**src/rtl/split_data_array_arb_pkg.sv**
```systemverilog
// Shared types for the split data-array RW0 arbiter.
// The optional SPLIT_DATA_ARB_RR_EN macro is consumed by the top and by sda_arb_pick.
package sda_arb_pkg;

    // Controller states: sweeping the array with CLEAR_VALUE, or serving requests.
    typedef enum logic {
        ST_CLEAR = 1'b0,
        ST_IDLE  = 1'b1
    } state_e;

    localparam int NUM_REQ    = 2;

    // Geometry of the RAM macro this arbiter fronts.
    localparam int SDA_ADDR_W = 10;
    localparam int SDA_DATA_W = 8;

    // One unpacked requester slot.
    typedef struct packed {
        logic                  write;
        logic [SDA_ADDR_W-1:0] addr;
        logic [SDA_DATA_W-1:0] wdata;
        logic                  wmask;
    } req_t;

    // Index of the granted port for a one-hot 2-way grant vector.
    function automatic logic grant_idx(input logic [NUM_REQ-1:0] grant);
        return grant[1];
    endfunction

endpackage

```
**src/rtl/split_data_array_arb_pick.sv**
```systemverilog
// 2-way grant selection for the RW0 port.
// Default build: fixed priority, port 0 over port 1.
// With SPLIT_DATA_ARB_RR_EN defined: on contention the port not granted last wins.
// Pure combinational function of the valid bits (and the last-grant pointer).
module sda_arb_pick
    import sda_arb_pkg::*;
(
    input  logic [NUM_REQ-1:0] valid,
`ifdef SPLIT_DATA_ARB_RR_EN
    input  logic               last,
`endif
    output logic [NUM_REQ-1:0] grant
);

    // One-hot grant, zero when nobody is asking.
    always_comb begin
        grant = '0;
        if (valid[0] && valid[1]) begin
`ifdef SPLIT_DATA_ARB_RR_EN
            grant = last ? 2'b01 : 2'b10;
`else
            grant = 2'b01;
`endif
        end else if (valid[0]) begin
            grant = 2'b01;
        end else if (valid[1]) begin
            grant = 2'b10;
        end
    end

endmodule

```
**src/rtl/split_data_array_arb.sv**
```systemverilog
// Sole driver of the split data-array RW0 port. Port 0 is the refill/writeback
// engine, port 1 the core access pipe. Runs a full-array clear after reset
// (CLEAR_ON_RESET) or on clear_start, then arbitrates single-cycle accesses.
// Optional feature macro: SPLIT_DATA_ARB_RR_EN (round-robin instead of fixed priority).
//
// Handshake: a request on port p is accepted in the cycle where
// req_valid[p] && req_ready[p]; req_ready is combinational and at most one bit
// is set per cycle. An accepted read returns resp_valid[p] with resp_data
// exactly one cycle later; writes produce no response.
module split_data_array_arb
    import sda_arb_pkg::*;
#(
    parameter int                ADDR_W         = SDA_ADDR_W,
    parameter int                DATA_W         = SDA_DATA_W,
    parameter logic [DATA_W-1:0] CLEAR_VALUE    = '0,
    parameter bit                CLEAR_ON_RESET = 1'b1
) (
    input  logic                  clock,
    input  logic                  reset_n,
    input  logic                  clear_start,
    output logic                  clear_busy,
    input  logic [NUM_REQ-1:0]    req_valid,
    output logic [NUM_REQ-1:0]    req_ready,
    input  logic [NUM_REQ-1:0]    req_write,
    input  logic [2*ADDR_W-1:0]   req_addr,
    input  logic [2*DATA_W-1:0]   req_wdata,
    input  logic [NUM_REQ-1:0]    req_wmask,
    output logic [NUM_REQ-1:0]    resp_valid,
    output logic [DATA_W-1:0]     resp_data,
    output logic [ADDR_W-1:0]     ram_addr,
    output logic [DATA_W-1:0]     ram_wdata,
    output logic                  ram_en,
    output logic                  ram_wmode,
    output logic                  ram_wmask,
    input  logic [DATA_W-1:0]     ram_rdata
);

    // The request struct is sized for the fixed macro geometry.
    if (ADDR_W != SDA_ADDR_W || DATA_W != SDA_DATA_W) begin : g_geometry_check
        $error("split_data_array_arb: ADDR_W/DATA_W must match sda_arb_pkg geometry");
    end

    // Last address of the sweep; the counter's extra MSB is never set before
    // this value is reached, so comparing the full width is equivalent.
    localparam logic [ADDR_W:0] CLR_LAST = {1'b0, {ADDR_W{1'b1}}};

    state_e              state_q, state_d;
    logic [ADDR_W:0]     clr_cnt_q, clr_cnt_d;
    logic [NUM_REQ-1:0]  resp_q;
    logic [NUM_REQ-1:0]  grant;
    logic [NUM_REQ-1:0]  accept;
    req_t                req_in [NUM_REQ];
    req_t                sel;

    // Unpack the flat request buses into per-port structs.
    always_comb begin
        for (int p = 0; p < NUM_REQ; p++) begin
            req_in[p].write = req_write[p];
            req_in[p].addr  = req_addr[p*ADDR_W +: ADDR_W];
            req_in[p].wdata = req_wdata[p*DATA_W +: DATA_W];
            req_in[p].wmask = req_wmask[p];
        end
    end

`ifdef SPLIT_DATA_ARB_RR_EN
    logic rr_last_q;

    // Last-granted port; starts at 1 so port 0 wins the first contention.
    always_ff @(posedge clock) begin
        if (!reset_n) begin
            rr_last_q <= 1'b1;
        end else if (|accept) begin
            rr_last_q <= accept[1];
        end
    end

    sda_arb_pick u_pick (
        .valid (req_valid),
        .last  (rr_last_q),
        .grant (grant)
    );
`else
    sda_arb_pick u_pick (
        .valid (req_valid),
        .grant (grant)
    );
`endif

    // State register, clear counter and the one-cycle read response tag.
    always_ff @(posedge clock) begin
        if (!reset_n) begin
            state_q   <= CLEAR_ON_RESET ? ST_CLEAR : ST_IDLE;
            clr_cnt_q <= '0;
            resp_q    <= '0;
        end else begin
            state_q   <= state_d;
            clr_cnt_q <= clr_cnt_d;
            resp_q    <= accept & ~req_write;
        end
    end

    // Next state, grant qualification and RAM port mux.
    always_comb begin
        state_d    = state_q;
        clr_cnt_d  = clr_cnt_q;
        accept     = '0;
        sel        = '0;
        ram_en     = 1'b0;
        ram_wmode  = 1'b0;
        ram_wmask  = 1'b0;
        ram_addr   = '0;
        ram_wdata  = '0;
        clear_busy = 1'b0;

        case (state_q)
            ST_CLEAR: begin
                clear_busy = 1'b1;
                ram_en     = 1'b1;
                ram_wmode  = 1'b1;
                ram_wmask  = 1'b1;
                ram_addr   = clr_cnt_q[ADDR_W-1:0];
                ram_wdata  = CLEAR_VALUE;
                clr_cnt_d  = clr_cnt_q + 1'b1;
                if (clr_cnt_q == CLR_LAST) begin
                    state_d = ST_IDLE;
                end
            end
            ST_IDLE: begin
                if (clear_start) begin
                    // Clear takes the cycle; no request is granted alongside it.
                    state_d   = ST_CLEAR;
                    clr_cnt_d = '0;
                end else if (|grant) begin
                    accept    = grant;
                    sel       = req_in[grant_idx(grant)];
                    ram_en    = 1'b1;
                    ram_wmode = sel.write;
                    ram_wmask = sel.write & sel.wmask;
                    ram_addr  = sel.addr;
                    ram_wdata = sel.wdata;
                end
            end
            default: begin
                state_d = ST_IDLE;
            end
        endcase

        // Hold the RAM and requesters quiet while reset is asserted.
        if (!reset_n) begin
            accept     = '0;
            ram_en     = 1'b0;
            ram_wmode  = 1'b0;
            ram_wmask  = 1'b0;
            ram_addr   = '0;
            ram_wdata  = '0;
            clear_busy = CLEAR_ON_RESET;
        end
    end

    // Grants and the shared response bus (zero when no response is due).
    always_comb begin
        req_ready  = accept;
        resp_valid = resp_q;
        resp_data  = (|resp_q) ? ram_rdata : '0;
    end

endmodule

```
**config.mk**
```make
export PLATFORM = ihp-sg13g2
export DESIGN_NAME = split_data_array_arb
export DESIGN_NICKNAME = d
export VERILOG_FILES = /design/src/rtl/split_data_array_arb_pkg.sv /design/src/rtl/split_data_array_arb_pick.sv /design/src/rtl/split_data_array_arb.sv
export SDC_FILE = /design/constraint.sdc
export NUM_CORES = 1
export LEC_CHECK = 0
export ABC_AREA = 1
export BUFFER_PORTS_ARGS = -buffer_cell sg13g2_buf_4
export CORE_MARGIN = 24
export CORE_UTILIZATION = 44
export CTS_BUF_LIST = sg13g2_buf_16
export CTS_CLUSTER_DIAMETER = 100
export CTS_CLUSTER_SIZE = 5
export DETAILED_ROUTE_END_ITERATION = 10
export GPL_TIMING_DRIVEN = 0
export PLACE_DENSITY = 0.81
export RECOVER_POWER = 25
export SLEW_MARGIN = 15
export SYNTH_ARGS = -nofsm -noshare
export SYNTH_HDL_FRONTEND = slang
export SYNTH_SLANG_ARGS = --single-unit
```
**constraint.sdc**
```tcl
create_clock -name clock -period 1.2 [get_ports clock]
set_input_delay 0.12 -clock clock [delete_from_list [all_inputs] [get_ports clock]]
set_output_delay 0.12 -clock clock [all_outputs]
set_load 0.05 [all_outputs]
```
**ihp-sg13g2_excerpts/config.mk**
```make
# Excerpt of ihp-sg13g2/config.mk
# The design's config.mk overrides what is set with ?=.
export DONT_USE_CELLS += \
sg13g2_lgcp_1 \
sg13g2_sighold \
sg13g2_slgcp_1 \
sg13g2_dfrbp_2
export MIN_ROUTING_LAYER    ?= Metal2
export MAX_ROUTING_LAYER    ?= Metal5
```
**ihp-sg13g2_excerpts/tech.lef**
```lef
# Excerpt of ihp-sg13g2/lef/sg13g2_tech.lef
LAYER Metal1
  TYPE ROUTING ;
  DIRECTION HORIZONTAL ;
  PITCH 0.42 ;
  WIDTH 0.16 ;
END Metal1
LAYER Metal2
  TYPE ROUTING ;
  DIRECTION VERTICAL ;
  PITCH 0.48 ;
  WIDTH 0.20 ;
END Metal2
LAYER Metal3
  TYPE ROUTING ;
  DIRECTION HORIZONTAL ;
  PITCH 0.42 ;
  WIDTH 0.20 ;
END Metal3
LAYER Metal4
  TYPE ROUTING ;
  DIRECTION VERTICAL ;
  PITCH 0.48 ;
  WIDTH 0.20 ;
END Metal4
LAYER Metal5
  TYPE ROUTING ;
  DIRECTION HORIZONTAL ;
  PITCH 0.42 ;
  WIDTH 0.20 ;
END Metal5
# Excerpt of ihp-sg13g2/lef/sg13g2_stdcell.lef
SITE CoreSite
  CLASS CORE ;
  SIZE 0.48 BY 3.78 ;
END CoreSite
```
**ihp-sg13g2_excerpts/setRC.tcl**
```tcl
# Excerpt of ihp-sg13g2/setRC.tcl
# kohm/um and pF/um, for estimates until the routed wires are extracted.
set_layer_rc -layer Metal2 -resistance 2.53519E-03 -capacitance 1.69121E-04
set_layer_rc -layer Metal3 -resistance 1.54329E-03 -capacitance 1.82832E-04
set_layer_rc -layer Metal4 -resistance 6.31424E-04 -capacitance 1.66454E-04
set_layer_rc -layer Metal5 -resistance 6.84051E-04 -capacitance 8.57431E-05
set_wire_rc -signal -resistance 2.07259E-03 -capacitance 1.73072E-04
set_wire_rc -clock -resistance 2.48603E-03 -capacitance 1.44812E-04
```
**ihp-sg13g2_excerpts/cells.lib**
```liberty
/* Excerpt of the cell library that the flow read, with its values unchanged. Cells: for some kinds
   of gate, the type with the most total area after synthesis (run 1). It also covers part of the
   worst setup path after layout (run 1). Delay tables are given for some arcs of that path.
   Everything else is left out. */
/* ihp-sg13g2/lib/sg13g2_stdcell_typ_1p20V_25C.lib */
library (sg13g2_stdcell_typ_1p20V_25C) {
  delay_model : table_lookup;
  capacitive_load_unit (1,pf);
  leakage_power_unit : "1pW";
  time_unit : "1ns";
  voltage_unit : "1V";
  nom_temperature : 25;
  nom_voltage : 1.2;
  operating_conditions (sg13g2_stdcell_typ_1p20V_25C) {
    process : 1;
    temperature : 25;
    voltage : 1.2;
  }
  lu_table_template (TIMING_DELAY_7x7ds1) {
    variable_1 : input_net_transition;
    variable_2 : total_output_net_capacitance;
  }
  cell (sg13g2_dfrbpq_1) {
    area : 48.9888;
    cell_leakage_power : 510.516;
    pin (Q) {
      direction : "output";
      function : "IQ";
    }
    pin (CLK) {
      direction : "input";
      capacitance : 0.00276968;
    }
    pin (D) {
      direction : "input";
      capacitance : 0.00141962;
    }
    pin (RESET_B) {
      direction : "input";
      capacitance : 0.00508666;
    }
    ff (IQ,IQN) {
      clear : "RESET_B'";
      clocked_on : "CLK";
      next_state : "D";
    }
  }
  cell (sg13g2_inv_1) {
    area : 5.4432;
    cell_leakage_power : 63.0032;
    pin (Y) {
      direction : "output";
      function : "!(A)";
    }
    pin (A) {
      direction : "input";
      capacitance : 0.00286745;
    }
  }
  cell (sg13g2_nand2_1) {
    area : 7.2576;
    cell_leakage_power : 81.2456;
    pin (Y) {
      direction : "output";
      function : "!(A*B)";
    }
    pin (A) {
      direction : "input";
      capacitance : 0.00288593;
    }
    pin (B) {
      direction : "input";
      capacitance : 0.00297812;
    }
  }
  cell (sg13g2_nand3_1) {
    area : 9.072;
    pin (Y) {
      direction : "output";
      function : "!(A*B*C)";
      timing () {
        related_pin : "C";
        timing_sense : negative_unate;
        timing_type : combinational;
        cell_fall (TIMING_DELAY_7x7ds1) {
          index_1 ("0.0186, 0.0966, 0.174, 0.3294, 0.6408, 1.263, 2.5074");
          index_2 ("0.001, 0.0234, 0.039, 0.0648, 0.108, 0.18, 0.3");
          values ( \
            "0.0571511, 0.192513, 0.285443, 0.439264, 0.696317, 1.12471, 1.839", \
            "0.0828929, 0.223763, 0.317191, 0.471129, 0.728545, 1.15743, 1.87152", \
            "0.099889, 0.250183, 0.344842, 0.499122, 0.756678, 1.18554, 1.8998", \
            "0.123249, 0.295429, 0.395541, 0.55316, 0.811579, 1.24064, 1.95658", \
            "0.153729, 0.37037, 0.482429, 0.65214, 0.919915, 1.35218, 2.06685", \
            "0.191117, 0.4857, 0.621321, 0.817591, 1.11162, 1.56554, 2.29138", \
            "0.248953, 0.650458, 0.832689, 1.07665, 1.42319, 1.93123, 2.70611" \
          );
        }
      }
    }
    pin (A) {
      direction : "input";
      capacitance : 0.00287977;
    }
    pin (B) {
      direction : "input";
      capacitance : 0.00300949;
    }
    pin (C) {
      direction : "input";
      capacitance : 0.00297917;
    }
  }
  cell (sg13g2_nor2_1) {
    area : 7.2576;
    cell_leakage_power : 82.9235;
    pin (Y) {
      direction : "output";
      function : "!(A+B)";
    }
    pin (A) {
      direction : "input";
      capacitance : 0.00304068;
    }
    pin (B) {
      direction : "input";
      capacitance : 0.00291906;
    }
  }
  cell (sg13g2_nor2_2) {
    area : 10.8864;
    pin (Y) {
      direction : "output";
      function : "!(A+B)";
      timing () {
        related_pin : "B";
        timing_sense : negative_unate;
        timing_type : combinational;
        cell_fall (TIMING_DELAY_7x7ds1) {
          index_1 ("0.0186, 0.0966, 0.174, 0.3294, 0.6408, 1.263, 2.5074");
          index_2 ("0.001, 0.0234, 0.039, 0.0648, 0.108, 0.18, 0.3");
          values ( \
            "0.0197571, 0.0476104, 0.0650549, 0.0937577, 0.141823, 0.221673, 0.354802", \
            "0.0386333, 0.0870498, 0.10944, 0.141944, 0.191559, 0.271936, 0.405015", \
            "0.0485818, 0.112864, 0.141504, 0.180362, 0.23623, 0.320312, 0.454285", \
            "0.060578, 0.150354, 0.188545, 0.239802, 0.308881, 0.40617, 0.549165", \
            "0.0757694, 0.202549, 0.257308, 0.327136, 0.420615, 0.5438, 0.714947", \
            "0.0931214, 0.270547, 0.349765, 0.451501, 0.580804, 0.751288, 0.973879", \
            "0.108972, 0.352664, 0.46555, 0.612956, 0.803258, 1.04346, 1.35258" \
          );
        }
      }
    }
    pin (A) {
      direction : "input";
      capacitance : 0.00580332;
    }
    pin (B) {
      direction : "input";
      capacitance : 0.00560432;
    }
  }
  cell (sg13g2_o21ai_1) {
    area : 9.072;
    cell_leakage_power : 126.64;
    pin (Y) {
      direction : "output";
      function : "!((A1+A2)*B1)";
    }
    pin (A1) {
      direction : "input";
      capacitance : 0.00337155;
    }
    pin (A2) {
      direction : "input";
      capacitance : 0.0033406;
    }
    pin (B1) {
      direction : "input";
      capacitance : 0.00320963;
    }
  }
}
```
### Cells and area after synthesis (run 1), for the excerpt's cell types

Instances and area:

| library cell | number | area (sq um) |
|---|---|---|
| dfrbpq_1 | 14 | 685.8 |
| nand2_1 | 44 | 319.3 |
| nor2_1 | 21 | 152.4 |
| o21ai_1 | 16 | 145.2 |
| nand3_1 | 15 | 136.1 |
| inv_1 | 23 | 125.2 |
| nor2_2 | 2 | 21.8 |
| types not in the excerpt (14) | 43 | 462.3 |
| all cells | 178 | 2,048.1 |

### Cell delays on the worst setup path of the routed design (run 1)

With extracted wires. A load is pins plus wire; the timer also models wire resistance, so a delay can differ from the table's value at that load.

| start of the path | value |
|---|---|
| path kind | register to register |
| launch clock arrival | 0.1218 ns |

Arcs:

| library cell | arc | edges | wire delay to the input (ns) | input slew (ns) | load (pF) | cell delay (ns) |
|---|---|---|---|---|---|---|
| dfrbpq_2 | CLK to Q | rise to rise | 0.0000 | 0.0237 | 0.0250 | 0.2075 |
| nand3_1 | C to Y | rise to fall | 0.0003 | 0.0623 | 0.0124 | 0.1422 |
| nor3_2 | B to Y | fall to rise | 0.0001 | 0.1248 | 0.0162 | 0.1651 |
| nand3_1 | C to Y | rise to fall | 0.0002 | 0.1389 | 0.0226 | 0.2327 |
| nor3_2 | B to Y | fall to rise | 0.0002 | 0.2105 | 0.0157 | 0.1813 |
| nor2_2 | B to Y | rise to fall | 0.0002 | 0.1457 | 0.0108 | 0.0706 |
| nor3_2 | C to Y | fall to rise | 0.0001 | 0.0484 | 0.0089 | 0.0913 |
| nor2_2 | A to Y | rise to fall | 0.0001 | 0.0927 | 0.0052 | 0.0556 |

| end of the path | value |
|---|---|
| arrival time | 1.2694 ns |
| required time | 1.2058 ns |
| path slack | -0.0635 ns |

==> results of run 1 <==
-- cells in the mapped netlist (all sizes together) --
| master | n |
|---|---|
| tiehi | 1 |
| nand3 | 15 |
| nand2 | 45 |
| buf | 5 |
| nand4 | 1 |
| nand2b | 1 |
| a22oi | 9 |
| nor3 | 7 |
| inv | 24 |
| and2 | 1 |
| dfrbpq | 14 |
| a21oi | 7 |
| nor2 | 23 |
| o21ai | 16 |
| nor2b | 9 |
-- sequential cells by signal, indices dropped and copies added (netlist names) --
name,count
clr_cnt_q,11
resp_valid,2
state_q,1
-- cells in the final DEF, fill, tap and decap left out --
cell type and instances:
nor3_1 2, buf_4 75, nand4_1 1, inv_2 1, nand2_2 11, nand2_1 34
buf_8 13, a22oi_1 9, nor2_1 18, o21ai_1 16, tiehi 14, inv_8 1
buf_1 35, dfrbpq_1 10, nand2b_1 1, nand3_1 15, and2_1 1, nor2b_1 9
buf_16 5, buf_2 5, nor2_2 5, dfrbpq_2 4, a21oi_1 7, inv_1 22
nor3_2 5
-- power by group --
part	switching (W)	total (W)	internal [W]
logic	0.0000854	0.000203	0.000117
clock network	0.000138	0.000502	0.000364
registers	0.00000543	0.000648	0.000643
total	0.000228	0.00135	0.00112
-- repair_timing --
action,CTS,global route
pin swaps,4,9
endpoints found under the setup margin,27,25
gates resized for setup,37,16
setup buffers,28,14
hold buffers,0,0
hold endpoints to repair,0,0
-- stage by stage --
step | setup TNS (ns) | instance area (µm²) | setup WS, ns
6_report | -0.178 | 4070 | -0.0635
2_1_floorplan | 0 | 2170 | 0.00496
3_3_place_gp | 0 | 3400 | 0.0621
5_1_grt | -0.589 | 4070 | -0.0977
3_5_place_dp | -6.66 | 3450 | -0.431
4_1_cts | -0.137 | 3970 | -0.0241
-- kinds of logic (layout without fill, tap and decap cells) --
family	after synthesis	after routing	share of synthesized area
flip-flops	14	14	0.335
other	1	14	0.00354
AND/OR/NAND/NOR	102	102	0.412
buffers and inverters	29	157	0.100
AO/OA/AOI/OAI	32	32	0.150
-- how the worst max path moves through the flow --
stage	slack [ns]	cells past startpoint	end
floorplan	0.005	8	ram_addr[0]
global placement	0.06	7	clr_cnt_q[8]
detailed placement	-0.43	12	ram_wdata[4]
CTS	-0.02	15	resp_valid[0]
global route	-0.1	7	clr_cnt_q[9]
finish	-0.06	7	clr_cnt_q[9]
-- final cells by class --
cell class / instances / area, µm²
repair buffers: 127 / 1710
inverters: 24 / 145
fillers: 108 / 314
plain buffers: 3 / 78.0
multi-input cells: 134 / 1200
tie cells: 14 / 102
flip-flops and latches: 14 / 693
clock buffers: 3 / 136
-- per-layer routing --
metal,global-route usage,up-vias
Metal1,-,855
Metal2,0.225,895
Metal3,0.133,159
Metal4,0.000342,0
Metal5,0,-
==> impl_metrics.ini, run 1 <==
[die]
initial_core_util = 0.468
dieArea_um2 = 13500
ios = 87
fp-row-count = 17
fp.dieW_um = 116
die_y_um = 116
core_region_area_um2 = 4380
n_tap_cell = 0

[synthesis]
synth_area_leaders = dfrbpq_1 (33%), nand2_1 (16%), nor2_1 (7.4%), o21ai_1 (7.1%), nand3_1 (6.6%)
ys_types = 21
synth_top_area_cell = dfrbpq_1
syn-cell-area_um2 = 2050
synthCells = 178
ys_ff_latch = 14
ys_seq_area_frac = 0.335
yosys_warnings = 1
synth.avg_cell_area_um2 = 11.5
yosysTopAreaCellShare = 0.335

[worst_setup_path]
rrSetupSlack_ns = -0.06
critPathSlowestCell = nand3_1
reg2reg_from = clr_cnt_q[0]
cpMostUsedCell = nor3_2
worstSetupPathType = reg2reg
start_kind = flip-flop
arrival_ns = 1.27
path_cells = nand3_1 -> nor3_2 -> nand3_1 -> nor3_2 -> nor2_2 -> nor3_2 -> nor2_2
slowest_delay_ns = 0.23
worstSetupEndpointType = flip-flop
critical_path.startpoint = clr_cnt_q[0]
regToRegEndpoint = clr_cnt_q[9]
crit_buf_inv = 0
reg2reg_depth = 7
path_max_fanout = 5
cpLargestDelayFamily = simple AND/OR/NAND/NOR gates
critPathRequiredTime_ns = 1.21

[pwr]
p_leak_nw = 75.6
ir_drop_mv = 9.07
total_power_w = 0.00135
powerDensity_nw_per_um2 = 333

[cts]
tritoncts = built
htree_num_levels = 1
clk_pin_slew_ns = 0.02
cts.sinks = 14
clk_latency_ns = 0.12
clockRootBuffer = buf_16
clockBufferDepth = 2
cts_made_buffers = 3

[drt]
dr.first_iter.drc_count = 196
wl_metal2_mm = 4.55
highest_layer = Metal4
routed_wl_mm = 10.0
metal4RoutedLength_mm = 1.11
dr_total_vias = 1909
drtAntennaViolNets = 0
dr.pass1.iters = 4
viasPerCell = 5.98
metal3_length_mm = 4.39
wire_per_inst_um = 31.5
drcViolationCount = 0

[grt]
grt_pass1_vias = 1656
grt_overflow = 0
globalRouteTotalUtil = 0.0869
grt_pass1_wl_mm = 13.0
antenna_found_initial = 0
grt_max_degree = 9

[timing]
fmax_mhz = 791
whs_ns = 0.135
finalCritPeriodShare = 1.05
hold_viol_final = 0
setup_ws_ns = -0.0635
rsz0062_at_grt = yes
final_max_slew_viol_count = 0
finalSetupViolations = 6
maxSlewHeadroom = 0.885
fin_skew_ns = 0.00185
fin_crit_ns = 1.26
drv_fanout = 0
worstMarginPinSlew_ns = 0.287

[cells_and_area]
fin_nets = 374
area_growth_pct = 98.5
drive_above_1_share = 0.392
finalNonFillerCells = 319
diodes = 0
final_util = 0.928

[placed_design]
portBuffers = 85
dp_cells = 283
dp_hpwl_mm = 6.19
gp_congestion = 0.625

[job]
max_cap_viol_count = 0

[outcome]
violations = setup timing
status = complete, but fails checks

[hold_path]
min_from = req_write[0]
holdPathStages = 2
min_path_type = in2reg
min_to = resp_valid[0]
No activity file was read; power rests on OpenSTA's default activity.
==> run 2, diff against run 1 <==
--- a/config.mk
+++ b/config.mk
@@ -14,7 +14,7 @@
 export CTS_CLUSTER_SIZE = 5
 export DETAILED_ROUTE_END_ITERATION = 10
 export GPL_TIMING_DRIVEN = 0
-export PLACE_DENSITY = 0.81
+export PLACE_DENSITY = 0.8
 export RECOVER_POWER = 25
 export SLEW_MARGIN = 15
 export SYNTH_ARGS = -nofsm -noshare
==> impl_metrics.ini, run 2 (same netlist as run 1, synthesis figures left out) <==
[outcome]
status = complete, but fails checks
violations = setup timing

[cts]
clk_pin_slew_ns = 0.02
tritoncts = built
clockRootBuffer = buf_16
cts.sinks = 14
clk_latency_ns = 0.12
cts_made_buffers = 3
htree_num_levels = 1
clockBufferDepth = 2
cts_hold_repair.buffers = 0

[worst_setup_path]
arrival_ns = 1.20
slowest_delay_ns = 0.21
crit_buf_inv = 1
worstSetupPathType = reg2reg
path_max_fanout = 4
critPathSlowestCell = dfrbpq_1
worstSetupEndpointType = flip-flop
critical_path.startpoint = clr_cnt_q[2]
critPathRequiredTime_ns = 1.20
path_cells = nand3_1 -> nor3_2 -> buf_1 -> nand4_1 -> nor3_1 -> nor2_1 -> a21oi_1
regToRegEndpoint = clr_cnt_q[10]
reg2reg_from = clr_cnt_q[2]
rrSetupSlack_ns = -0.0008
cpLargestDelayFamily = simple AND/OR/NAND/NOR gates
reg2reg_depth = 7
start_kind = flip-flop

[cells_and_area]
diodes = 0
area_growth_pct = 91.7
final_util = 0.896
fin_nets = 366
final_cell_mix = buf_4 (71), nand2_1 (37), buf_1 (36), inv_1 (22), nor2_1 (19)
largest_reg_flops = 11
layout_commonest_cell = buf_4
drive_above_1_share = 0.357
regMostFlops = clr_cnt_q

[pwr]
ir_drop_mv = 4.80
netSwitchingFraction = 0.162
power_frac_comb = 0.139
clock_power_share = 0.375
p_sw_w = 0.000216
internal_power_w = 0.00112
powerDensity_nw_per_um2 = 340
pwr-share-seq = 0.486
p_leak_nw = 76.8

[drt]
dr_total_vias = 1759
drcViolationCount = 0
metal3_length_mm = 3.85
dr.pass1.iters = 4
routed_wl_mm = 8.89
metal4RoutedLength_um = 682
wire_per_inst_um = 28.6
dr.first_iter.drc_count = 224
viasPerCell = 5.66
wl_metal2_mm = 4.35
drtAntennaViolNets = 0

[die]
die_y_um = 116
dieArea_um2 = 13500
core_region_area_um2 = 4380
fp-row-count = 17
initial_core_util = 0.468
n_tap_cell = 0
ios = 87
fp.dieW_um = 116

[timing]
rsz0062_at_grt = yes
maxSlewHeadroom = 0.888
final_max_slew_viol_count = 0
hold_viol_final = 0
fin_crit_ns = 1.20
fin_skew_ns = 0.00162
worstMarginPinSlew_ns = 0.282
whs_ns = 0.130
fmax_mhz = 833
finalCritPeriodShare = 1.00
finalSetupViolations = 1
setup_ws_ns = -0.000787
drv_fanout = 0
setup_tns_ns = -0.000787

[hold_path]
min_to = resp_valid[1]
min_from = req_write[1]
min_path_type = in2reg
holdPathStages = 2

[job]
max_cap_viol_count = 0

[placed_design]
gp_congestion = 0.625
portBuffers = 85
dp_hpwl_mm = 5.99

[grt]
antenna_found_initial = 0
grt_max_degree = 9
grt_overflow = 0
grt_pass1_vias = 1651
grt_pass1_wl_mm = 12.5
globalRouteTotalUtil = 0.0834
[run 2: cell count changes in the layout (fill, tap and decap cells not counted), sizes merged]
cell  change
buf       -8
[run 2: power groups by stage]
stage | Clock, W | Sequential [W] | Combinational, W
floorplan | 0 | 0.000649 | 0.0000581
CTS | 0.000497 | 0.000646 | 0.000174
global placement | 0 | 0.000650 | 0.000167
detailed placement | 0 | 0.000651 | 0.000170
finish | 0.000501 | 0.000648 | 0.000185
global route | 0.000510 | 0.000649 | 0.000197
[run 2: cell type report]
type                            count  area (µm²)
Timing Repair Buffer              119        1590
Multi-Input combinational cell    134        1190
Sequential cell                    14         691
Fill cell                         142         454
Inverter                           24         142
Clock buffer                        3         136
Tie cell                           14         102
Buffer                              3        78.0
[run 2: worst max-delay path by stage]
stage / endpoint / depth (start not counted)
2_1_floorplan: ram_addr[0] / 8
3_3_place_gp: clr_cnt_q[8] / 7
3_5_place_dp: ram_wdata[1] / 12
4_1_cts: ram_wdata[5] / 11
5_1_grt: clr_cnt_q[10] / 7
6_report: clr_cnt_q[10] / 7
[run 2: worst register-to-register path: cells and delay by family, from the launching register on]
| kind | cells | stage delay [ns] |
|---|---|---|
| buffers and inverters | 1 | 0.10 |
| AND/OR/NAND/NOR | 5 | 0.70 |
| flip-flops | 1 | 0.21 |
| AO/OA/AOI/OAI | 1 | 0.07 |
[run 2: metrics by stage]
stage	cells	cell area (µm²)	worst slack, ns	power (W)
after floorplan	191	2170	0.00496	0.000707
after global placement	276	3400	0.0639	0.000818
after detailed placement	283	3450	-0.402	0.000821
after CTS	303	3930	-0.0117	0.00132
after global routing	311	3930	-0.0899	0.00136
final	311	3930	-0.000787	0.00133
[run 2: repair_timing]
item | in CTS | in global routing
pin swaps | 3 | 11
setup buffers | 18 | 13
gates resized for setup | 35 | 13
setup endpoints to repair | 24 | 28
[run 2: per-layer routing]
layer | global-route usage | up-vias | share of wire
Metal1 | - | 842 | -
Metal5 | 0 | - | 0.00034
Metal2 | 0.216 | 788 | 0.49
Metal4 | 0 | 2 | 0.077
Metal3 | 0.128 | 127 | 0.43
==> run 3, diff against run 2 <==
--- a/config.mk
+++ b/config.mk
@@ -14,7 +14,8 @@
 export CTS_CLUSTER_SIZE = 5
 export DETAILED_ROUTE_END_ITERATION = 10
 export GPL_TIMING_DRIVEN = 0
-export PLACE_DENSITY = 0.8
+export MAX_ROUTING_LAYER = Metal4
+export PLACE_DENSITY_LB_ADDON = 0.3
 export RECOVER_POWER = 25
 export SLEW_MARGIN = 15
 export SYNTH_ARGS = -nofsm -noshare
==> impl_metrics.ini, run 3 (same netlist as run 1, synthesis figures left out) <==
[cells_and_area]
finalNonFillerCells = 311
area_growth_pct = 96.0
layout_commonest_cell = buf_4
drive_above_1_share = 0.395
design_area_um2 = 4020
fillers = 106
multi_input_area_um2 = 1210
regMostFlops = clr_cnt_q
diodes = 0
largest_reg_flops = 11
seq_area_um2 = 693
fin_nets = 366
final_cell_mix = buf_4 (78), nand2_1 (36), buf_1 (29), inv_1 (22), nor2_1 (18)

[worst_setup_path]
start_kind = flip-flop
path_max_fanout = 5
arrival_ns = 1.09
critPathRequiredTime_ns = 1.08
path_cells = nand2_2 -> nor2_2 -> nand2_2 -> buf_1 -> buf_1 -> o21ai_1 -> buf_4
critical_path.startpoint = state_q
reg2reg_from = clr_cnt_q[1]
critPathSlowestCell = dfrbpq_2
worstSetupPathType = reg2out
slowest_delay_ns = 0.21
worstSetupEndpointType = primary output

[die]
fp-row-count = 17
ios = 87
n_tap_cell = 0
core_region_area_um2 = 4380
initial_core_util = 0.468
die_y_um = 116
fp.dieW_um = 116
dieArea_um2 = 13500

[drt]
dr.first_iter.drc_count = 197
routed_wl_mm = 10.4
viasPerCell = 6.22
wire_per_inst_um = 33.4
dr.pass1.iters = 4
dr_total_vias = 1933
drcViolationCount = 0
drtAntennaViolNets = 0

[timing]
rsz0062_at_grt = yes
fin_crit_ns = 1.21
finalCritPeriodShare = 1.01
setup_ws_ns = -0.0135
setup_tns_ns = -0.0135
drv_fanout = 0
fmax_mhz = 824
worstMarginPinSlew_ns = 0.339
final_max_slew_viol_count = 0
maxSlewHeadroom = 0.865
hold_viol_final = 0
finalSetupViolations = 1
fin_skew_ns = 0.000964
whs_ns = 0.139

[grt]
grt_max_degree = 9
antenna_found_initial = 0
globalRouteTotalUtil = 0.135
grt_pass1_vias = 1798
grt_pass1_wl_mm = 14.3
grt_overflow = 0

[outcome]
status = complete, but fails checks
violations = setup timing

[placed_design]
dp_hpwl_mm = 6.30
place_area_um2 = 3450
post-place-ws_ns = -0.435
portBuffers = 85
gp_congestion = 0.797
dp_cells = 283

[cts]
clockRootBuffer = buf_16
cts_made_buffers = 3
clockBufferDepth = 2
htree_num_levels = 1
tritoncts = built
cts.sinks = 14
clk_pin_slew_ns = 0.02
clk_latency_ns = 0.12

[pwr]
powerDensity_nw_per_um2 = 335
ir_drop_mv = 8.07
p_leak_nw = 79.8

[hold_path]
min_from = req_write[0]
min_path_type = in2reg

[job]
max_cap_viol_count = 0
==> run 3: cell count changes in the layout (fill, tap and decap cells not counted), moves of 2 or more <==
cell and delta:
buf_1 -7, buf_4 +7, nor3_1 -2, nor3_2 +2
==> run 3: area by class of cell <==
cell class	instances	share of cell area
clock buffers	3	0.0339
tie cells	14	0.0253
plain buffers	3	0.0194
multi-input cells	134	0.301
inverters	24	0.0352
repair buffers	119	0.412
flip-flops and latches	14	0.173
==> run 3: report_power, final <==
part	switching, W	internal, W
clock network	0.000135	0.000364
logic	0.0000818	0.000114
registers	0.00000606	0.000643
total	0.000222	0.00112
==> run 3: what timing repair did <==
item                                    4_1_cts  5_1_grt
gates resized for setup                      35       17
endpoints found under the setup margin       30       25
hold buffers                                  0        0
setup buffers                                17       14
pin swaps                                     2       14
==> run 3: worst max-delay path, delay by kind of cell (launching register included) <==
kind            cells  cell delay (ns)
compound gates      1             0.15
buf+inv             3             0.35
flops               1             0.21
simple gates        3             0.26
==> run 3: routing by layer <==
metal   up-vias  wire, µm  track usage
Metal2      939      4810        0.246
Metal1      839         -            -
Metal4        0      1180      0.00957
Metal5        -         0            -
Metal3      155      4410        0.145
==> run 3: metrics by stage <==
step | power, W | util
5_1_grt | 0.00137 | 0.917
4_1_cts | 0.00132 | 0.899
6_report | 0.00134 | 0.917
2_1_floorplan | 0.000707 | -
3_5_place_dp | 0.000821 | 0.789
3_3_place_gp | 0.000818 | 0.777
==> run 3: final timing paths <==
check                           slack, ns       endpoint  cells after the start
worst max-delay path                -0.01   ram_wdata[7]                      7
worst min-delay path                 0.14  resp_valid[0]                      2
worst min register to register       0.33  clr_cnt_q[10]                      2
worst max register to register       0.03  clr_cnt_q[10]                      8
